File: config.mk
export PLATFORM = asap7
export DESIGN_NAME = alu_cmd_master
export DESIGN_NICKNAME = d
export VERILOG_FILES = /design/src/rtl/alu_cmd_master_pkg.sv /design/src/rtl/alu_tag_queue.sv /design/src/rtl/alu_cmd_master.sv
export SDC_FILE = /design/constraint.sdc
export NUM_CORES = 1
export LEC_CHECK = 0
export BUFFER_PORTS_ARGS = -buffer_cell BUFx2_ASAP7_75t_R
export CAP_MARGIN = 15
export CORE_ASPECT_RATIO = 0.8
export CORE_MARGIN = 1
export CORE_UTILIZATION = 50
export CORNER = BC
export CTS_BUF_LIST = BUFx16f_ASAP7_75t_R
export DETAILED_ROUTE_END_ITERATION = 10
export GPL_TIMING_DRIVEN = 0
export PLACE_DENSITY = 0.7
export SLEW_MARGIN = 20
export SYNTH_ARGS = -nofsm -noshare
export SYNTH_HDL_FRONTEND = slang
export SYNTH_SLANG_ARGS = --single-unit
File: constraint.sdc
# times in ps, capacitances in fF
create_clock -name clk -period 685 [get_ports clk]
set_input_delay 171.25 -clock clk [delete_from_list [all_inputs] [get_ports clk]]
set_output_delay 171.25 -clock clk [all_outputs]
set_load 1 [all_outputs]
File: src/rtl/alu_cmd_master_pkg.sv
// Shared types and helpers for the ALU command master.
// Latency: n/a (types, constants and a combinational function only).
// Backpressure: n/a.
//
// Contents: opcode enum, FSM state enum, cmd_data field layout, tag queue
// sizing, and the 9-bit expected-result function used for response checks.
package alu_cmd_master_pkg;

    localparam int OP_W   = 2;
    localparam int OPND_W = 4;
    localparam int RES_W  = 9;
    localparam int CMD_W  = OP_W + 2 * OPND_W;

    // cmd_data layout: [9:8] op, [7:4] B, [3:0] A
    localparam int CMD_A_LSB  = 0;
    localparam int CMD_B_LSB  = CMD_A_LSB + OPND_W;
    localparam int CMD_OP_LSB = CMD_B_LSB + OPND_W;

    localparam int TAGQ_DEPTH = 8;
    localparam int TAGQ_CNT_W = 4;

    typedef enum logic [OP_W-1:0] {
        OP_ADD = 2'd0,
        OP_SUB = 2'd1,
        OP_MUL = 2'd2,
        OP_DIV = 2'd3
    } alu_op_e;

    typedef enum logic [1:0] {
        ST_IDLE   = 2'd0,
        ST_ACTIVE = 2'd1,
        ST_FAULT  = 2'd2
    } mst_state_e;

    // Reference result for a tagged command. Subtraction wraps mod 512;
    // division by zero yields 0 here but is never compared (see alu_skip_check).
    function automatic logic [RES_W-1:0] alu_expected(
        input logic [OP_W-1:0]   op,
        input logic [OPND_W-1:0] a,
        input logic [OPND_W-1:0] b
    );
        logic [RES_W-1:0] ea;
        logic [RES_W-1:0] eb;
        logic [RES_W-1:0] r;
        ea = RES_W'(a);
        eb = RES_W'(b);
        case (op)
            OP_ADD:  r = ea + eb;
            OP_SUB:  r = ea - eb;
            OP_MUL:  r = ea * eb;
            OP_DIV:  r = (b == '0) ? '0 : (ea / eb);
            default: r = '0;
        endcase
        return r;
    endfunction

    function automatic logic alu_skip_check(
        input logic [OP_W-1:0]   op,
        input logic [OPND_W-1:0] b
    );
        return (op == OP_DIV) && (b == '0);
    endfunction

endpackage

File: src/rtl/alu_tag_queue.sv
// In-order tag FIFO holding issued commands until their responses return.
// Latency: push visible at head the cycle after; head is combinational from storage.
// Backpressure: push ignored when full, pop ignored when empty; caller gates both.
//
// Ports: clk/reset, i_push + i_push_dat, i_pop, o_head (oldest entry), o_count.
// DEPTH must be a power of two so the pointers wrap naturally.
module alu_tag_queue #(
    parameter int DEPTH = 8,
    parameter int W     = 10
) (
    input  logic                         clk,
    input  logic                         reset,
    input  logic                         i_push,
    input  logic [W-1:0]                 i_push_dat,
    input  logic                         i_pop,
    output logic [W-1:0]                 o_head,
    output logic [$clog2(DEPTH+1)-1:0]   o_count
);

    localparam int PTR_W = $clog2(DEPTH);
    localparam int CNT_W = $clog2(DEPTH + 1);

    logic [W-1:0]     r_mem [DEPTH];
    logic [PTR_W-1:0] r_wr_ptr;
    logic [PTR_W-1:0] r_rd_ptr;
    logic [CNT_W-1:0] r_count;

    logic w_push_ok;
    logic w_pop_ok;

    assign w_push_ok = i_push && (r_count != CNT_W'(DEPTH));
    assign w_pop_ok  = i_pop  && (r_count != '0);

    always_ff @(posedge clk or posedge reset) begin
        if (reset) begin
            r_wr_ptr <= '0;
            r_rd_ptr <= '0;
            r_count  <= '0;
        end else begin
            if (w_push_ok) r_wr_ptr <= r_wr_ptr + PTR_W'(1);
            if (w_pop_ok)  r_rd_ptr <= r_rd_ptr + PTR_W'(1);
            case ({w_push_ok, w_pop_ok})
                2'b10:   r_count <= r_count + CNT_W'(1);
                2'b01:   r_count <= r_count - CNT_W'(1);
                default: r_count <= r_count;
            endcase
        end
    end

    // Storage needs no reset: entries are only read while counted valid.
    always_ff @(posedge clk) begin
        if (w_push_ok) r_mem[r_wr_ptr] <= i_push_dat;
    end

    assign o_head  = r_mem[r_rd_ptr];
    assign o_count = r_count;

endmodule

File: src/rtl/alu_cmd_master.sv
// Issues host ALU commands with a credit limit, checks returned results in order.
// Latency: host->cmd 1 cycle; rsp->out 1 cycle.
// Backpressure: valid/ready on all three sides; rsp_ready follows out_ready.
//
// Ports: host_* (request in), cmd_* (command out), rsp_* (result in),
// out_* (checked result out), outstanding count, sticky timeout/proto/mismatch flags.
import alu_cmd_master_pkg::*;

module alu_cmd_master #(
    parameter int MAX_OUTSTANDING = 7,
    parameter int TIMEOUT_CYCLES  = 64
) (
    input  logic             clk,
    input  logic             reset,
    input  logic             host_valid,
    output logic             host_ready,
    input  logic [1:0]       host_op,
    input  logic [3:0]       host_a,
    input  logic [3:0]       host_b,
    output logic [9:0]       cmd_data,
    output logic             cmd_valid,
    input  logic             cmd_ready,
    input  logic [8:0]       rsp_data,
    input  logic             rsp_valid,
    output logic             rsp_ready,
    output logic [8:0]       out_result,
    output logic [1:0]       out_op,
    output logic             out_mismatch,
    output logic             out_valid,
    input  logic             out_ready,
    output logic [2:0]       outstanding,
    output logic             timeout_err,
    output logic             proto_err,
    output logic             mismatch_err
);

    localparam int TMR_W = $clog2(TIMEOUT_CYCLES + 1);

    logic                   r_cmd_valid;
    logic [CMD_W-1:0]       r_cmd_data;
    logic                   r_out_valid;
    logic                   r_out_mismatch;
    logic [RES_W-1:0]       r_out_result;
    logic [OP_W-1:0]        r_out_op;
    logic                   r_timeout_err;
    logic                   r_proto_err;
    logic                   r_mismatch_err;
    logic [TMR_W-1:0]       r_timer;
    mst_state_e             r_state;
    mst_state_e             w_state_next;

    logic [CMD_W-1:0]       w_q_head;
    logic [TAGQ_CNT_W-1:0]  w_q_count;
    logic [TAGQ_CNT_W-1:0]  w_q_count_next;
    logic [TAGQ_CNT_W-1:0]  w_inflight;
    logic                   w_host_ready;
    logic                   w_rsp_ready;
    logic                   w_host_fire;
    logic                   w_cmd_fire;
    logic                   w_rsp_fire;
    logic                   w_rsp_tagged;
    logic                   w_rsp_orphan;
    logic [OP_W-1:0]        w_tag_op;
    logic [OPND_W-1:0]      w_tag_a;
    logic [OPND_W-1:0]      w_tag_b;
    logic [RES_W-1:0]       w_expected;
    logic                   w_mismatch;
    logic                   w_tmr_clear;
    logic                   w_timeout_set;

    // A command parked in the output register is counted against the credit
    // limit; otherwise a new host request accepted while it drains would push
    // the outstanding count one past MAX_OUTSTANDING.
    assign w_inflight   = w_q_count + TAGQ_CNT_W'(r_cmd_valid);
    assign w_host_ready = !reset && (!r_cmd_valid || cmd_ready)
                          && (w_inflight < TAGQ_CNT_W'(MAX_OUTSTANDING))
                          && (r_state != ST_FAULT);
    assign w_rsp_ready  = !reset && (!r_out_valid || out_ready);

    assign w_host_fire  = host_valid && w_host_ready;
    assign w_cmd_fire   = r_cmd_valid && cmd_ready;
    assign w_rsp_fire   = rsp_valid && w_rsp_ready;
    assign w_rsp_tagged = w_rsp_fire && (w_q_count != '0);
    assign w_rsp_orphan = w_rsp_fire && (w_q_count == '0);

    assign w_q_count_next = w_q_count + TAGQ_CNT_W'(w_cmd_fire) - TAGQ_CNT_W'(w_rsp_tagged);

    alu_tag_queue #(
        .DEPTH (TAGQ_DEPTH),
        .W     (CMD_W)
    ) u_tag_q (
        .clk        (clk),
        .reset      (reset),
        .i_push     (w_cmd_fire),
        .i_push_dat (r_cmd_data),
        .i_pop      (w_rsp_tagged),
        .o_head     (w_q_head),
        .o_count    (w_q_count)
    );

    assign w_tag_op   = w_q_head[CMD_OP_LSB +: OP_W];
    assign w_tag_b    = w_q_head[CMD_B_LSB  +: OPND_W];
    assign w_tag_a    = w_q_head[CMD_A_LSB  +: OPND_W];
    assign w_expected = alu_expected(w_tag_op, w_tag_a, w_tag_b);
    assign w_mismatch = !alu_skip_check(w_tag_op, w_tag_b) && (rsp_data != w_expected);

    // Timer saturates at TIMEOUT_CYCLES; the flag is raised on the edge it gets there.
    assign w_tmr_clear   = w_rsp_fire || (w_q_count == '0);
    assign w_timeout_set = !w_tmr_clear && (r_timer == TMR_W'(TIMEOUT_CYCLES - 1));

    always_ff @(posedge clk or posedge reset) begin
        if (reset) begin
            r_timer <= '0;
        end else if (w_tmr_clear) begin
            r_timer <= '0;
        end else if (r_timer != TMR_W'(TIMEOUT_CYCLES)) begin
            r_timer <= r_timer + TMR_W'(1);
        end
    end

    always_ff @(posedge clk or posedge reset) begin
        if (reset) begin
            r_state <= ST_IDLE;
        end else begin
            r_state <= w_state_next;
        end
    end

    // Fault entry uses the same-cycle set conditions so state and flag move together.
    always_comb begin
        w_state_next = r_state;
        case (r_state)
            ST_FAULT: w_state_next = ST_FAULT;
            default: begin
                if (w_timeout_set || w_rsp_orphan) begin
                    w_state_next = ST_FAULT;
                end else if (w_q_count_next != '0) begin
                    w_state_next = ST_ACTIVE;
                end else begin
                    w_state_next = ST_IDLE;
                end
            end
        endcase
    end

    always_ff @(posedge clk or posedge reset) begin
        if (reset) begin
            r_cmd_valid    <= 1'b0;
            r_cmd_data     <= '0;
            r_out_valid    <= 1'b0;
            r_out_result   <= '0;
            r_out_op       <= '0;
            r_out_mismatch <= 1'b0;
            r_timeout_err  <= 1'b0;
            r_proto_err    <= 1'b0;
            r_mismatch_err <= 1'b0;
        end else begin
            if (w_host_fire) begin
                r_cmd_data  <= {host_op, host_b, host_a};
                r_cmd_valid <= 1'b1;
            end else if (w_cmd_fire) begin
                r_cmd_valid <= 1'b0;
            end

            if (w_rsp_tagged) begin
                r_out_valid    <= 1'b1;
                r_out_result   <= rsp_data;
                r_out_op       <= w_tag_op;
                r_out_mismatch <= w_mismatch;
            end else if (r_out_valid && out_ready) begin
                r_out_valid    <= 1'b0;
                r_out_mismatch <= 1'b0;
            end

            if (w_rsp_tagged && w_mismatch) r_mismatch_err <= 1'b1;
            if (w_rsp_orphan)               r_proto_err    <= 1'b1;
            if (w_timeout_set)              r_timeout_err  <= 1'b1;
        end
    end

    assign host_ready   = w_host_ready;
    assign rsp_ready    = w_rsp_ready;
    assign cmd_valid    = r_cmd_valid;
    assign cmd_data     = r_cmd_data;
    assign out_valid    = r_out_valid;
    assign out_result   = r_out_result;
    assign out_op       = r_out_op;
    assign out_mismatch = r_out_mismatch;
    assign outstanding  = w_q_count[2:0];
    assign timeout_err  = r_timeout_err;
    assign proto_err    = r_proto_err;
    assign mismatch_err = r_mismatch_err;

endmodule

Word-level counts from Yosys, hierarchy flattened

Memories as Yosys holds them, arrays and structs flattened.
Cells that the tools add are included.

Logic and storage cells: 88
Memory bits (writable): 80
Register bits: 46
Memories: 1
Output and inout port bits: 32
Bits of input ports: 25

Memories:

| name          | depth | bits a word | rd ports | clocked after memory_dff | wr ports | RTL line            | RTL |
|---|---|---|---|---|---|---|---|
| u_tag_q.r_mem | 8     | 10          | 1        | 0                        | 1        | alu_tag_queue.sv:23 | `logic [W-1:0] r_mem [DEPTH];` |

Order comparisons: 1
Multiply operators: 1
Equal/unequal tests: 11
Reduce and logical (&&, ||, !) cells: 34
Multiplexer cells: 15
Add/sub/neg operators: 10
Div/mod/pow operators: 1

Operators by type and width:

| kind                | count |
|---|---|
| $pmux 9 s4          | 1 |
| $logic_and 1x1->1   | 16 |
| $mux 7              | 2 |
| $div 4x4->9         | 1 |
| $mux 9              | 1 |
| $ne 9x9->1          | 1 |
| $add 4x1->4         | 2 |
| $eq 2x2->1 const B  | 4 |
| $logic_not 4->1     | 2 |
| $mul 4x4->8         | 1 |
| $mux 1              | 8 |
| $pmux 4 s2          | 1 |
| $reduce_bool 2->1   | 4 |
| $reduce_bool 4->1   | 2 |
| $add 7x1->7 const B | 1 |
| $eq 7x6->1 const B  | 1 |
| $ne 7x7->1 const B  | 1 |
| $add 3x1->3 const B | 2 |
| $add 4x4->5         | 1 |
| $logic_not 1->1     | 5 |
| $sub 4x4->5         | 1 |
| $add 4x1->4 const B | 1 |
| $eq 2x1->1 const B  | 2 |
| $logic_or 1x1->1    | 4 |
| 7 further kinds     | 8 |

Logic depth before layout (Yosys ltp)

Gate-level depths: netlist of run 1.

Depth after elaboration: 10
Depth in mapped cells: 23
Gate-level depth less buffers: 21

Cells and area by module

Synthesis of run 1 repeated with hierarchy kept, for this count alone.

Cell total of the unflattened synthesis: 879
Area total of the unflattened synthesis: 109.962 um^2

Modules (own cells, without submodules):

| module         | area each (um^2) | sequential area each (um^2) | cells an instance | instances |
|---|---|---|---|---|
| alu_tag_queue  | 65.595           | 27.119                      | 526               | 1 |
| alu_cmd_master | 44.367           | 13.647                      | 353               | 1 |

Worst setup path after synthesis of run 1

No wires, ideal clock.

Path kind: reg-to-reg
From: reg u_tag_q.r_rd_ptr[0]
To: reg r_mismatch_err, in the netlist mismatch_err
Arrival time: 565.0 ps
Slack: 114.1 ps
Library setup time: 5.9 ps
Stages on the path, launching flop included: 23
Required time: 679.1 ps
Period minus slack after synthesis: 570.9 ps
Buffers on the path: 2
Path through: DFFASRHQNx1 -> BUFx6f -> BUFx3 -> AND2x2 -> AOI21x1 -> AOI221x1 -> INVx4 -> AND2x2 -> XNOR2x2 -> XNOR2x2 -> FAx1 -> FAx1 -> FAx1 -> FAx1 -> FAx1 -> INVx1 -> AND2x2 -> AO21x1 -> AO222x2 -> OR3x1 -> AO211x2 -> OR5x1 -> OA211x2

Longest elaborated chain between the ends: 7
Elaborated cells on any way between the ends: 17
Classes of those cells: 2 x add/sub; 1 x mul; 1 x div; 4 x eq/ne; 2 x mux; 6 x reduce/logical; 1 x memory

Ends and longest elaborated chain:

| item                                                  | RTL line                                           | RTL |
|---|---|---|
| start: declaration                                    | alu_tag_queue.sv:25                                | `logic [PTR_W-1:0] r_rd_ptr;` |
| start signal: assignment                              | alu_tag_queue.sv:41                                | `if (w_pop_ok) r_rd_ptr <= r_rd_ptr + PTR_W'(1);` |
| $mem_v2 8x10 (*)                                      | -                                                  |  |
| $div 4x4->9 / $logic_not 4->1 (equally long branches) | alu_cmd_master_pkg.sv:51, alu_cmd_master_pkg.sv:61 |  |
| $mux 9                                                | alu_cmd_master_pkg.sv:51                           | `OP_DIV: r = (b == '0) ? '0 : (ea / eb);` |
| $pmux 9 s4                                            | alu_cmd_master_pkg.sv:47                           | `case (op)` |
| $ne 9x9->1                                            | alu_cmd_master.sv:105                              | `assign w_mismatch = !alu_skip_check(w_tag_op, w_tag_b) && (rsp_data != w_expected);` |
| $logic_and 1x1->1 (*)                                 | alu_cmd_master.sv:105                              |  |
| $logic_and 1x1->1 (*)                                 | alu_cmd_master.sv:175                              | `if (w_rsp_tagged && w_mismatch) r_mismatch_err <= 1'b1;` |
| end signal: assignment                                | alu_cmd_master.sv:156                              | `r_mismatch_err <= 1'b0;` |
| end signal: assignment                                | alu_cmd_master.sv:175                              |  |
| end: declaration                                      | alu_cmd_master.sv:47                               | `logic r_mismatch_err;` |

Mark *: on every way between the ends. The rest lies on a longest branch, timed or not.
A chain may end at the register's enable or synchronous reset.

Worst setup path in the final report of run 1

Same ends and word-level chain as after synthesis.

==> flow_results.xml, run 1 <==
<?xml version="1.0" encoding="UTF-8"?>
<metrics>
  <group name="clocking">
    <metric name="insertion_delay" unit="ps">49</metric>
    <metric name="cts_tree" unit="">built</metric>
    <metric name="number_of_cts_inserted_buffers" unit="">17</metric>
    <metric name="cts.reportedPaths.clkPinSlew" unit="ps">10</metric>
    <metric name="cts_num_sinks" unit="">126</metric>
    <metric name="cts_resized" unit="">0</metric>
    <metric name="cts_buffer_depth" unit="">2</metric>
    <metric name="cts-htree-levels" unit="">4</metric>
    <metric name="cts_root_buf" unit="">BUFx16f</metric>
    <metric name="post_cts_setup_repair_bufs" unit="">0</metric>
    <metric name="cts.hold.buffers_added" unit="">0</metric>
  </group>
  <group name="cells_and_area">
    <metric name="layout-area-overhead-vs-synth" unit="%">16.60</metric>
    <metric name="proportion_of_layout_cells_with_a_drive_suffix_above_1" unit="">0.4067</metric>
    <metric name="antenna-diode-count" unit="">0</metric>
    <metric name="fin_nets" unit="">954</metric>
    <metric name="n_fill_cell" unit="">1062</metric>
  </group>
  <group name="outcome">
    <metric name="run_status" unit="">completed</metric>
  </group>
  <group name="synthesis">
    <metric name="ys_types" unit="">48</metric>
    <metric name="synth_area_per_cell" unit="um2">0.1334</metric>
    <metric name="yosysWarningCount" unit="">1</metric>
    <metric name="synth_top_cells_by_count" unit="">128 x NAND2x1, 111 x OA21x2, 80 x DFFHQNx1</metric>
    <metric name="yosys-top-cells-area" unit="">DFFHQNx1 22%, DFFASRHQNx1 16%, OA21x2 11%, NAND2x1 11%, AND2x2 4.3%</metric>
    <metric name="yosysTopAreaCellShare" unit="">0.2202</metric>
    <metric name="syn-cell-area" unit="um2">106.0</metric>
    <metric name="synth_seq_cells" unit="">126</metric>
    <metric name="yosysTopAreaCell" unit="">DFFHQNx1</metric>
    <metric name="synth-seq-area-share" unit="">0.3848</metric>
    <metric name="synthMostInstantiatedCell" unit="">NAND2x1</metric>
    <metric name="synth-main-ff-cell" unit="">DFFHQNx1</metric>
    <metric name="async_reset_ff_frac" unit="">0.3651</metric>
    <metric name="syn-instance-count" unit="">794</metric>
  </group>
  <group name="critical_path">
    <metric name="cp_data_arrival_time" unit="ps">668</metric>
    <metric name="critPathCaptureType" unit="">register</metric>
    <metric name="cp-startpoint" unit="">u_tag_q.r_rd_ptr[0]</metric>
    <metric name="worstPathMaxFanout" unit="">10</metric>
    <metric name="worst-r2r-setup-slack" unit="ps">57</metric>
    <metric name="critical_path.startpoint_type" unit="">register</metric>
    <metric name="logic_depth_of_the_worst_register_to_register_path" unit="">22</metric>
    <metric name="timing.setup.critical_path_class" unit="">reg -&gt; reg</metric>
    <metric name="r2r-end" unit="">mismatch_err</metric>
    <metric name="cp_data_required_time" unit="ps">726</metric>
    <metric name="r2r-start" unit="">u_tag_q.r_rd_ptr[0]</metric>
  </group>
  <group name="route">
    <metric name="drt_wl_total" unit="um">2191</metric>
    <metric name="detail_route.vias_per_cell" unit="">7.194</metric>
    <metric name="firstDrtPassIters" unit="">4</metric>
    <metric name="num_vias" unit="">7345</metric>
    <metric name="wire_per_inst" unit="um">2.146</metric>
    <metric name="dr.first_iter.drc_count" unit="">188</metric>
    <metric name="antenna_left" unit="">0</metric>
    <metric name="post-route-drc-count" unit="">0</metric>
  </group>
  <group name="sta">
    <metric name="peak_freq" unit="GHz">1.593</metric>
    <metric name="timing_hold_violations_final" unit="">0</metric>
    <metric name="slew_violations" unit="">0</metric>
    <metric name="setup_viol" unit="">0</metric>
    <metric name="finalClockSkew" unit="ps">5.947</metric>
    <metric name="final.setup.tns" unit="ps">0</metric>
    <metric name="timing_worst_slew_pin_value" unit="ps">151.6</metric>
    <metric name="timing.slew.headroom" unit="">0.5262</metric>
    <metric name="rsz0062_at_grt" unit="">false</metric>
    <metric name="finalCritPeriodShare" unit="">0.9166</metric>
    <metric name="timing.final.crit_period" unit="ps">627.9</metric>
  </group>
  <group name="global_routing">
    <metric name="globalRoute.totalOverflow" unit="">0</metric>
    <metric name="first_global_vias" unit="">6753</metric>
    <metric name="grt_resource_usage_total" unit="">0.09746</metric>
    <metric name="global_route_wire_length_before_repair" unit="um">3430</metric>
    <metric name="grt_max_degree" unit="">47</metric>
  </group>
  <group name="placement">
    <metric name="numPortBuffers" unit="">56</metric>
    <metric name="last_weighted_congestion_value_of_the_routability_driven_placer" unit="">0.5675</metric>
    <metric name="dp_hpwl" unit="um">1554</metric>
  </group>
  <group name="worst_hold_path">
    <metric name="holdCritPathClass" unit="">reg -&gt; reg</metric>
    <metric name="timing.hold.worst.start" unit="">timeout_err</metric>
    <metric name="holdPathEnd" unit="">timeout_err</metric>
    <metric name="worst_hold_path.num_cells" unit="">1</metric>
  </group>
  <group name="floorplan">
    <metric name="floorplan.io_pins" unit="">57</metric>
    <metric name="full_die_area" unit="um2">274.5</metric>
    <metric name="floorplan.initialDensity" unit="">0.5154</metric>
    <metric name="y_dimension_of_the_die" unit="um">15.02</metric>
    <metric name="rows" unit="">47</metric>
    <metric name="die_w" unit="um">18.28</metric>
    <metric name="core_region_area" unit="um2">205.6</metric>
  </group>
  <group name="job">
    <metric name="maxCapViolCount" unit="">0</metric>
  </group>
</metrics>
## registers in the layout (all words and copies together), names as in the netlist
signal,cells
cmd_valid,1
r_state,2
mismatch_err,1
u_tag_q.r_mem,80
out_op,2
out_mismatch,1
u_tag_q.o_count,4
proto_err,1
timeout_err,1
r_timer,7
cmd_data,10
out_result,9
u_tag_q.r_wr_ptr,3
u_tag_q.r_rd_ptr,3
out_valid,1
## through the flow
step	hold WS (ps)	worst slack [ps]	util	std cells	instance area [um2]
2_1_floorplan	35.98	114.1	-	839	107.9
3_3_place_gp	36.95	64.56	0.5582	989	114.7
3_5_place_dp	37.48	64.60	0.5582	989	114.8
4_1_cts	37.93	57.95	0.6009	1021	123.5
5_1_grt	38.94	28.74	0.6009	1021	123.5
6_report	37.74	57.12	0.6009	1021	123.5
## placed cells by master, fill, tap and decap left out, drive strengths merged, types with 28 or more instances in the layout
master and count:
BUF 115, OA21 111, TIEHI 46, OR3 28
AO21 40, AND2 53, DFFASRHQN 46, DFFHQN 80
NAND2 130, INV 83
## layout make-up
cell class                 instances  area [um2]  share of cell area
buffer                            42       3.791             0.03069
clock buffer                      17       5.453             0.04414
clock inverter                    15       3.324             0.02691
inverter                          76       3.485             0.02821
multi-input combinational        549       57.88              0.4685
sequential                       126       40.77              0.3300
tap                               94       2.741             0.02219
tie                               46       2.012             0.01629
timing repair buffer              56       4.082             0.03305
## worst max path at each step
stage / end / slack, ps
after floorplan: mismatch_err / 114
after global placement: mismatch_err / 65
after detailed placement: mismatch_err / 65
after CTS: mismatch_err / 58
after global routing: mismatch_err / 29
final: mismatch_err / 57
## critical path, cell delays in order, from the launching register on
cell and delay, ps:
DFFASRHQNx1 50, BUFx6f 22, BUFx3 24, AND2x2 19, AOI21x1 9, AOI221x1 50
INVx4 27, AND2x2 24, XNOR2x2 22, XNOR2x2 27, FAx1 48, FAx1 34
FAx1 27, FAx1 28, FAx1 35, INVx1 8, AND2x2 17, AO21x1 16
AO222x2 30, OR3x1 22, AO211x2 19, OR5x1 25, OA211x2 26
## cell families (layout without fill, tap and decap cells)
family | count (synthesis) | after routing | share of synthesized area
XOR/XNOR | 22 | 22 | 0.03330
other | 1 | 46 | 0.0004128
AO/OA/AOI/OAI | 233 | 233 | 0.2436
AND/OR/NAND/NOR | 277 | 277 | 0.2381
adder cells (fa/ha/maj) | 17 | 17 | 0.03137
flip-flops | 126 | 126 | 0.3848
buffers and inverters | 118 | 206 | 0.06853
## per-layer routing
metal | GRT usage | vias up | wire length [um]
M1 | - | 2836 | -
M2 | 0.2405 | 4075 | 893
M3 | 0.1844 | 381 | 1030
M4 | 0.03272 | 53 | 227
M5 | 0.01992 | 0 | 40
M6 | 0 | 0 | 0
M7 | 0 | - | 0
Power of run 1 is not shown: default switching activity piles up to over one toggle a cycle in this logic, so the estimate is an artifact.
==> run 2: changes to the inputs <==
- CTS_BUF_LIST: BUFx16f_ASAP7_75t_R -> BUFx8_ASAP7_75t_R
==> flow_results.xml, run 2 (synthesized netlist as in run 1, its figures left out) <==
<?xml version="1.0" encoding="UTF-8"?>
<metrics>
  <group name="outcome">
    <metric name="run_status" unit="">completed</metric>
  </group>
  <group name="worst_hold_path">
    <metric name="holdCritPathClass" unit="">reg -&gt; reg</metric>
    <metric name="timing.hold.worst.start" unit="">timeout_err</metric>
  </group>
  <group name="cells_and_area">
    <metric name="most_used_cells_in_the_layout_excluding_fill_and_tap_cells" unit="">128 x NAND2x1, 111 x OA21x2, 84 x BUFx2, 80 x DFFHQNx1, 67 x INVx1</metric>
    <metric name="post-route-cell-area" unit="um2">121.1</metric>
    <metric name="layout-area-overhead-vs-synth" unit="%">14.26</metric>
    <metric name="fin_nets" unit="">954</metric>
    <metric name="postLayoutCoreUtil" unit="">0.5889</metric>
    <metric name="largest_register" unit="">u_tag_q.r_mem</metric>
    <metric name="flip_flop_count_of_the_largest_register_after_layout" unit="">80</metric>
    <metric name="antenna-diode-count" unit="">0</metric>
    <metric name="n_fill_cell" unit="">1087</metric>
    <metric name="proportion_of_layout_cells_with_a_drive_suffix_above_1" unit="">0.4067</metric>
    <metric name="final_common_cell" unit="">NAND2x1</metric>
    <metric name="finish.cell_count_without_fillers" unit="">1021</metric>
  </group>
  <group name="critical_path">
    <metric name="worstPathMaxFanout" unit="">10</metric>
    <metric name="timing.setup.critical_path_class" unit="">reg -&gt; reg</metric>
    <metric name="critical_path.n_buffers_inverters" unit="">4</metric>
    <metric name="cp_data_required_time" unit="ps">727</metric>
    <metric name="path_delay_family" unit="">adder cells</metric>
    <metric name="r2r-start" unit="">u_tag_q.r_rd_ptr[0]</metric>
    <metric name="critical-path-max-stage-delay" unit="ps">51</metric>
    <metric name="cp_cell_sequence" unit="">BUFx6f &gt; BUFx3 &gt; AND2x2 &gt; AOI21x1 &gt; AOI221x1 &gt; INVx4 &gt; AND2x2 &gt; XNOR2x2 &gt; XNOR2x2 &gt; FAx1 &gt; FAx1 &gt; FAx1 &gt; FAx1 &gt; FAx1 &gt; INVx1 &gt; AND2x2 &gt; AO21x1 &gt; AO222x2 &gt; OR3x1 &gt; AO211x2 &gt; OR5x1 &gt; OA211x2</metric>
    <metric name="critPathCaptureType" unit="">register</metric>
    <metric name="cp_data_arrival_time" unit="ps">671</metric>
    <metric name="cp-startpoint" unit="">u_tag_q.r_rd_ptr[0]</metric>
    <metric name="critical_path.startpoint_type" unit="">register</metric>
    <metric name="path_common_cell" unit="">FAx1</metric>
    <metric name="slowest_stage" unit="">DFFASRHQNx1</metric>
  </group>
  <group name="clocking">
    <metric name="insertion_delay" unit="ps">50</metric>
    <metric name="cts_num_sinks" unit="">126</metric>
    <metric name="number_of_cts_inserted_buffers" unit="">17</metric>
    <metric name="cts_resized" unit="">0</metric>
    <metric name="cts_root_buf" unit="">BUFx8</metric>
    <metric name="post_cts_setup_repair_bufs" unit="">0</metric>
    <metric name="cts_buffer_depth" unit="">2</metric>
    <metric name="cts.reportedPaths.clkPinSlew" unit="ps">14</metric>
    <metric name="cts_tree" unit="">built</metric>
    <metric name="cts.hold.buffers_added" unit="">0</metric>
    <metric name="cts-htree-levels" unit="">4</metric>
  </group>
  <group name="sta">
    <metric name="finalClockSkew" unit="ps">4.790</metric>
    <metric name="slew_violations" unit="">0</metric>
    <metric name="peak_freq" unit="GHz">1.590</metric>
    <metric name="rsz0062_at_grt" unit="">false</metric>
    <metric name="timing_worst_slew_pin_value" unit="ps">151.0</metric>
    <metric name="timing_hold_violations_final" unit="">0</metric>
    <metric name="final.setup.tns" unit="ps">0</metric>
    <metric name="timing.final.crit_period" unit="ps">628.9</metric>
    <metric name="setup_viol" unit="">0</metric>
    <metric name="timing.slew.headroom" unit="">0.5281</metric>
    <metric name="finalCritPeriodShare" unit="">0.9181</metric>
  </group>
  <group name="placement">
    <metric name="last_weighted_congestion_value_of_the_routability_driven_placer" unit="">0.5675</metric>
    <metric name="dp_hpwl" unit="um">1554</metric>
    <metric name="placed_cells" unit="">989</metric>
    <metric name="placed_area" unit="um2">114.8</metric>
    <metric name="numPortBuffers" unit="">56</metric>
  </group>
  <group name="floorplan">
    <metric name="full_die_area" unit="um2">274.5</metric>
    <metric name="floorplan.initialDensity" unit="">0.5154</metric>
    <metric name="y_dimension_of_the_die" unit="um">15.02</metric>
    <metric name="rows" unit="">47</metric>
    <metric name="floorplan.io_pins" unit="">57</metric>
    <metric name="core_region_area" unit="um2">205.6</metric>
    <metric name="die_w" unit="um">18.28</metric>
  </group>
  <group name="route">
    <metric name="firstDrtPassIters" unit="">4</metric>
    <metric name="dr_wl_m3" unit="um">1021</metric>
    <metric name="wire_per_inst" unit="um">2.139</metric>
    <metric name="route.layer.m2.wl" unit="um">899</metric>
    <metric name="post-route-drc-count" unit="">0</metric>
    <metric name="drt_wl_total" unit="um">2184</metric>
    <metric name="dr.first_iter.drc_count" unit="">154</metric>
    <metric name="num_vias" unit="">7382</metric>
    <metric name="maxUsedRoutingLayer" unit="">M5</metric>
    <metric name="detail_route.vias_per_cell" unit="">7.230</metric>
    <metric name="m4WireLength" unit="um">229</metric>
    <metric name="antenna_left" unit="">0</metric>
  </group>
  <group name="global_routing">
    <metric name="global_route_wire_length_before_repair" unit="um">3414</metric>
    <metric name="globalRoute.totalOverflow" unit="">0</metric>
    <metric name="grt_resource_usage_total" unit="">0.09697</metric>
    <metric name="first_global_vias" unit="">6706</metric>
    <metric name="grt_max_degree" unit="">47</metric>
  </group>
  <group name="job">
    <metric name="maxCapViolCount" unit="">0</metric>
  </group>
</metrics>
## run 2: through the flow
step                hold WS (ps)  setup slack [ps]
detailed placement         37.48             64.60
floorplan                  35.98             114.1
finish                     37.61             56.08
global route               38.95             33.98
global placement           36.95             64.56
CTS                        37.92             59.63
## run 2: final timing paths
check,slack (ps),to,cells past startpoint
worst max register to register,56,mismatch_err,22
worst min-delay path,38,timeout_err,1
worst min register to register,38,timeout_err,1
min in group asynchronous,162,r_timer[0],2
max in group asynchronous,492,cmd_data[2],2
worst max-delay path,56,mismatch_err,22
## run 2: layout make-up
type,count,area (um2),share of cell area
plain buffers,42,3.791,0.03131
tie cells,46,2.012,0.01662
inverters,76,3.485,0.02878
clock buffers,17,2.974,0.02457
flip-flops and latches,126,40.77,0.3367
well taps,94,2.741,0.02264
multi-input cells,549,57.88,0.4781
repair buffers,56,4.082,0.03372
clock inverters,15,3.324,0.02746
## run 2: routing by layer
layer	vias to the layer above	global-route usage
M7	-	0
M6	0	0
M5	0	0.01594
M4	46	0.03747
M3	372	0.1832
M2	4128	0.2385
M1	2836	-
Power of run 2 is left out for the same reason.
==> run 3: changes to the inputs <==
- BUFFER_PORTS_ARGS: -buffer_cell BUFx2_ASAP7_75t_R -> -buffer_cell BUFx3_ASAP7_75t_R
==> flow_results.xml, run 3 (synthesized netlist as in run 1, its figures left out) <==
<?xml version="1.0" encoding="UTF-8"?>
<metrics>
  <group name="outcome">
    <metric name="run_status" unit="">completed</metric>
  </group>
  <group name="critical_path">
    <metric name="path_delay_family" unit="">adder cells</metric>
    <metric name="cp_data_required_time" unit="ps">729</metric>
    <metric name="path_common_cell" unit="">FAx1</metric>
    <metric name="critical-path-max-stage-delay" unit="ps">51</metric>
    <metric name="cp_cell_sequence" unit="">BUFx6f &gt; BUFx3 &gt; AND2x2 &gt; AOI21x1 &gt; AOI221x1 &gt; INVx4 &gt; AND2x2 &gt; XNOR2x2 &gt; XNOR2x2 &gt; FAx1 &gt; FAx1 &gt; FAx1 &gt; FAx1 &gt; FAx1 &gt; INVx1 &gt; AND2x2 &gt; AO21x1 &gt; AO222x2 &gt; OR3x1 &gt; AO211x2 &gt; OR5x1 &gt; OA211x2</metric>
    <metric name="cp_data_arrival_time" unit="ps">671</metric>
    <metric name="slowest_stage" unit="">DFFASRHQNx1</metric>
    <metric name="critPathCaptureType" unit="">register</metric>
    <metric name="critical_path.n_buffers_inverters" unit="">4</metric>
    <metric name="critical_path.startpoint_type" unit="">register</metric>
    <metric name="worstPathMaxFanout" unit="">10</metric>
    <metric name="timing.setup.critical_path_class" unit="">reg -&gt; reg</metric>
  </group>
  <group name="cells_and_area">
    <metric name="most_used_cells_in_the_layout_excluding_fill_and_tap_cells" unit="">128 x NAND2x1, 111 x OA21x2, 80 x DFFHQNx1, 67 x INVx1, 62 x BUFx3</metric>
    <metric name="flip_flop_count_of_the_largest_register_after_layout" unit="">80</metric>
    <metric name="n_fill_cell" unit="">1041</metric>
    <metric name="final_common_cell" unit="">NAND2x1</metric>
    <metric name="antenna-diode-count" unit="">0</metric>
    <metric name="fin_nets" unit="">954</metric>
    <metric name="proportion_of_layout_cells_with_a_drive_suffix_above_1" unit="">0.4067</metric>
    <metric name="largest_register" unit="">u_tag_q.r_mem</metric>
    <metric name="layout-area-overhead-vs-synth" unit="%">14.34</metric>
  </group>
  <group name="global_routing">
    <metric name="grt_resource_usage_total" unit="">0.1017</metric>
    <metric name="global_route_wire_length_before_repair" unit="um">3598</metric>
    <metric name="grt_max_degree" unit="">47</metric>
    <metric name="first_global_vias" unit="">7142</metric>
    <metric name="globalRoute.totalOverflow" unit="">0</metric>
  </group>
  <group name="clocking">
    <metric name="post_cts_setup_repair_bufs" unit="">0</metric>
    <metric name="cts-htree-levels" unit="">4</metric>
    <metric name="cts_resized" unit="">0</metric>
    <metric name="cts_tree" unit="">built</metric>
    <metric name="number_of_cts_inserted_buffers" unit="">17</metric>
    <metric name="cts.hold.buffers_added" unit="">0</metric>
    <metric name="cts_root_buf" unit="">BUFx8</metric>
    <metric name="cts_num_sinks" unit="">126</metric>
    <metric name="insertion_delay" unit="ps">49</metric>
    <metric name="cts_buffer_depth" unit="">2</metric>
    <metric name="cts.reportedPaths.clkPinSlew" unit="ps">14</metric>
  </group>
  <group name="job">
    <metric name="maxCapViolCount" unit="">0</metric>
  </group>
  <group name="floorplan">
    <metric name="core_region_area" unit="um2">205.6</metric>
    <metric name="floorplan.io_pins" unit="">57</metric>
    <metric name="rows" unit="">47</metric>
    <metric name="die_w" unit="um">18.28</metric>
    <metric name="full_die_area" unit="um2">274.5</metric>
    <metric name="y_dimension_of_the_die" unit="um">15.02</metric>
    <metric name="floorplan.initialDensity" unit="">0.5154</metric>
  </group>
  <group name="route">
    <metric name="num_vias" unit="">7604</metric>
    <metric name="drt_wl_total" unit="um">2263</metric>
    <metric name="dr.first_iter.drc_count" unit="">162</metric>
    <metric name="wire_per_inst" unit="um">2.216</metric>
    <metric name="antenna_left" unit="">0</metric>
    <metric name="firstDrtPassIters" unit="">4</metric>
    <metric name="post-route-drc-count" unit="">0</metric>
    <metric name="detail_route.vias_per_cell" unit="">7.448</metric>
  </group>
  <group name="sta">
    <metric name="timing.final.crit_period" unit="ps">627.1</metric>
    <metric name="slew_violations" unit="">0</metric>
    <metric name="timing.slew.headroom" unit="">0.5251</metric>
    <metric name="timing_hold_violations_final" unit="">0</metric>
    <metric name="finalClockSkew" unit="ps">3.473</metric>
    <metric name="final.setup.tns" unit="ps">0</metric>
    <metric name="finalCritPeriodShare" unit="">0.9155</metric>
    <metric name="rsz0062_at_grt" unit="">false</metric>
    <metric name="timing_worst_slew_pin_value" unit="ps">152.0</metric>
    <metric name="setup_viol" unit="">0</metric>
    <metric name="peak_freq" unit="GHz">1.595</metric>
  </group>
  <group name="placement">
    <metric name="numPortBuffers" unit="">56</metric>
    <metric name="last_weighted_congestion_value_of_the_routability_driven_placer" unit="">0.5709</metric>
    <metric name="dp_hpwl" unit="um">1650</metric>
  </group>
  <group name="worst_hold_path">
    <metric name="holdCritPathClass" unit="">reg -&gt; reg</metric>
  </group>
</metrics>
run 3: changes by cell type in the layout (fill, tap and decap cells not counted), sizes merged:
cell and delta:
INV +3, CKINVDC -3
run 3: worst reg2reg max path: cells and delay by family (launching register included):
family	cells	stage delay (ps)
fa+ha+maj	5	170
compound gates	6	152
simple gates	5	114
buf+inv	4	86
flops	1	51
xor+xnor	2	49
run 3: stage by stage:
stage	utilization	area, um2	setup WS [ps]	hold WS (ps)	instances
after global placement	0.5621	115.6	67.84	37.50	989
after CTS	0.5893	121.1	56.17	37.63	1021
after detailed placement	0.5622	115.6	63.38	37.46	989
final	0.5893	121.1	57.88	37.73	1021
after floorplan	-	107.9	114.1	35.98	839
after global routing	0.5893	121.1	39.16	39.64	1021
run 3: final timing paths:
path	start	end	slack, ps	depth (start not counted)
min in group asynchronous	reset	r_state[0]	160	2
max	u_tag_q.r_rd_ptr[0]	mismatch_err	58	22
max reg2reg	u_tag_q.r_rd_ptr[0]	mismatch_err	58	22
min	timeout_err	timeout_err	38	1
max in group asynchronous	reset	out_result[6]	493	2
min reg2reg	timeout_err	timeout_err	38	1
run 3: layout make-up:
class	count	area, um2	area share
inverters	76	3.485	0.02876
plain buffers	42	3.791	0.03129
repair buffers	56	4.899	0.04044
tie cells	46	2.012	0.01661
flip-flops and latches	126	40.77	0.3365
multi-input cells	549	57.88	0.4778
well taps	94	2.741	0.02263
clock buffers	17	2.974	0.02455
clock inverters	15	2.595	0.02142
run 3: layer usage:
layer  up-vias  wire length [um]  share of wire  global-route usage
M1        2836                 -              -                   -
M2        4226               909           0.40              0.2428
M3         476              1086           0.48              0.2000
M4          64               213          0.094             0.03090
M5           2                53          0.023             0.02317
M6           0                 0              0                   0
M7           -                 0              0                   0
Power of run 3 is left out for the same reason.
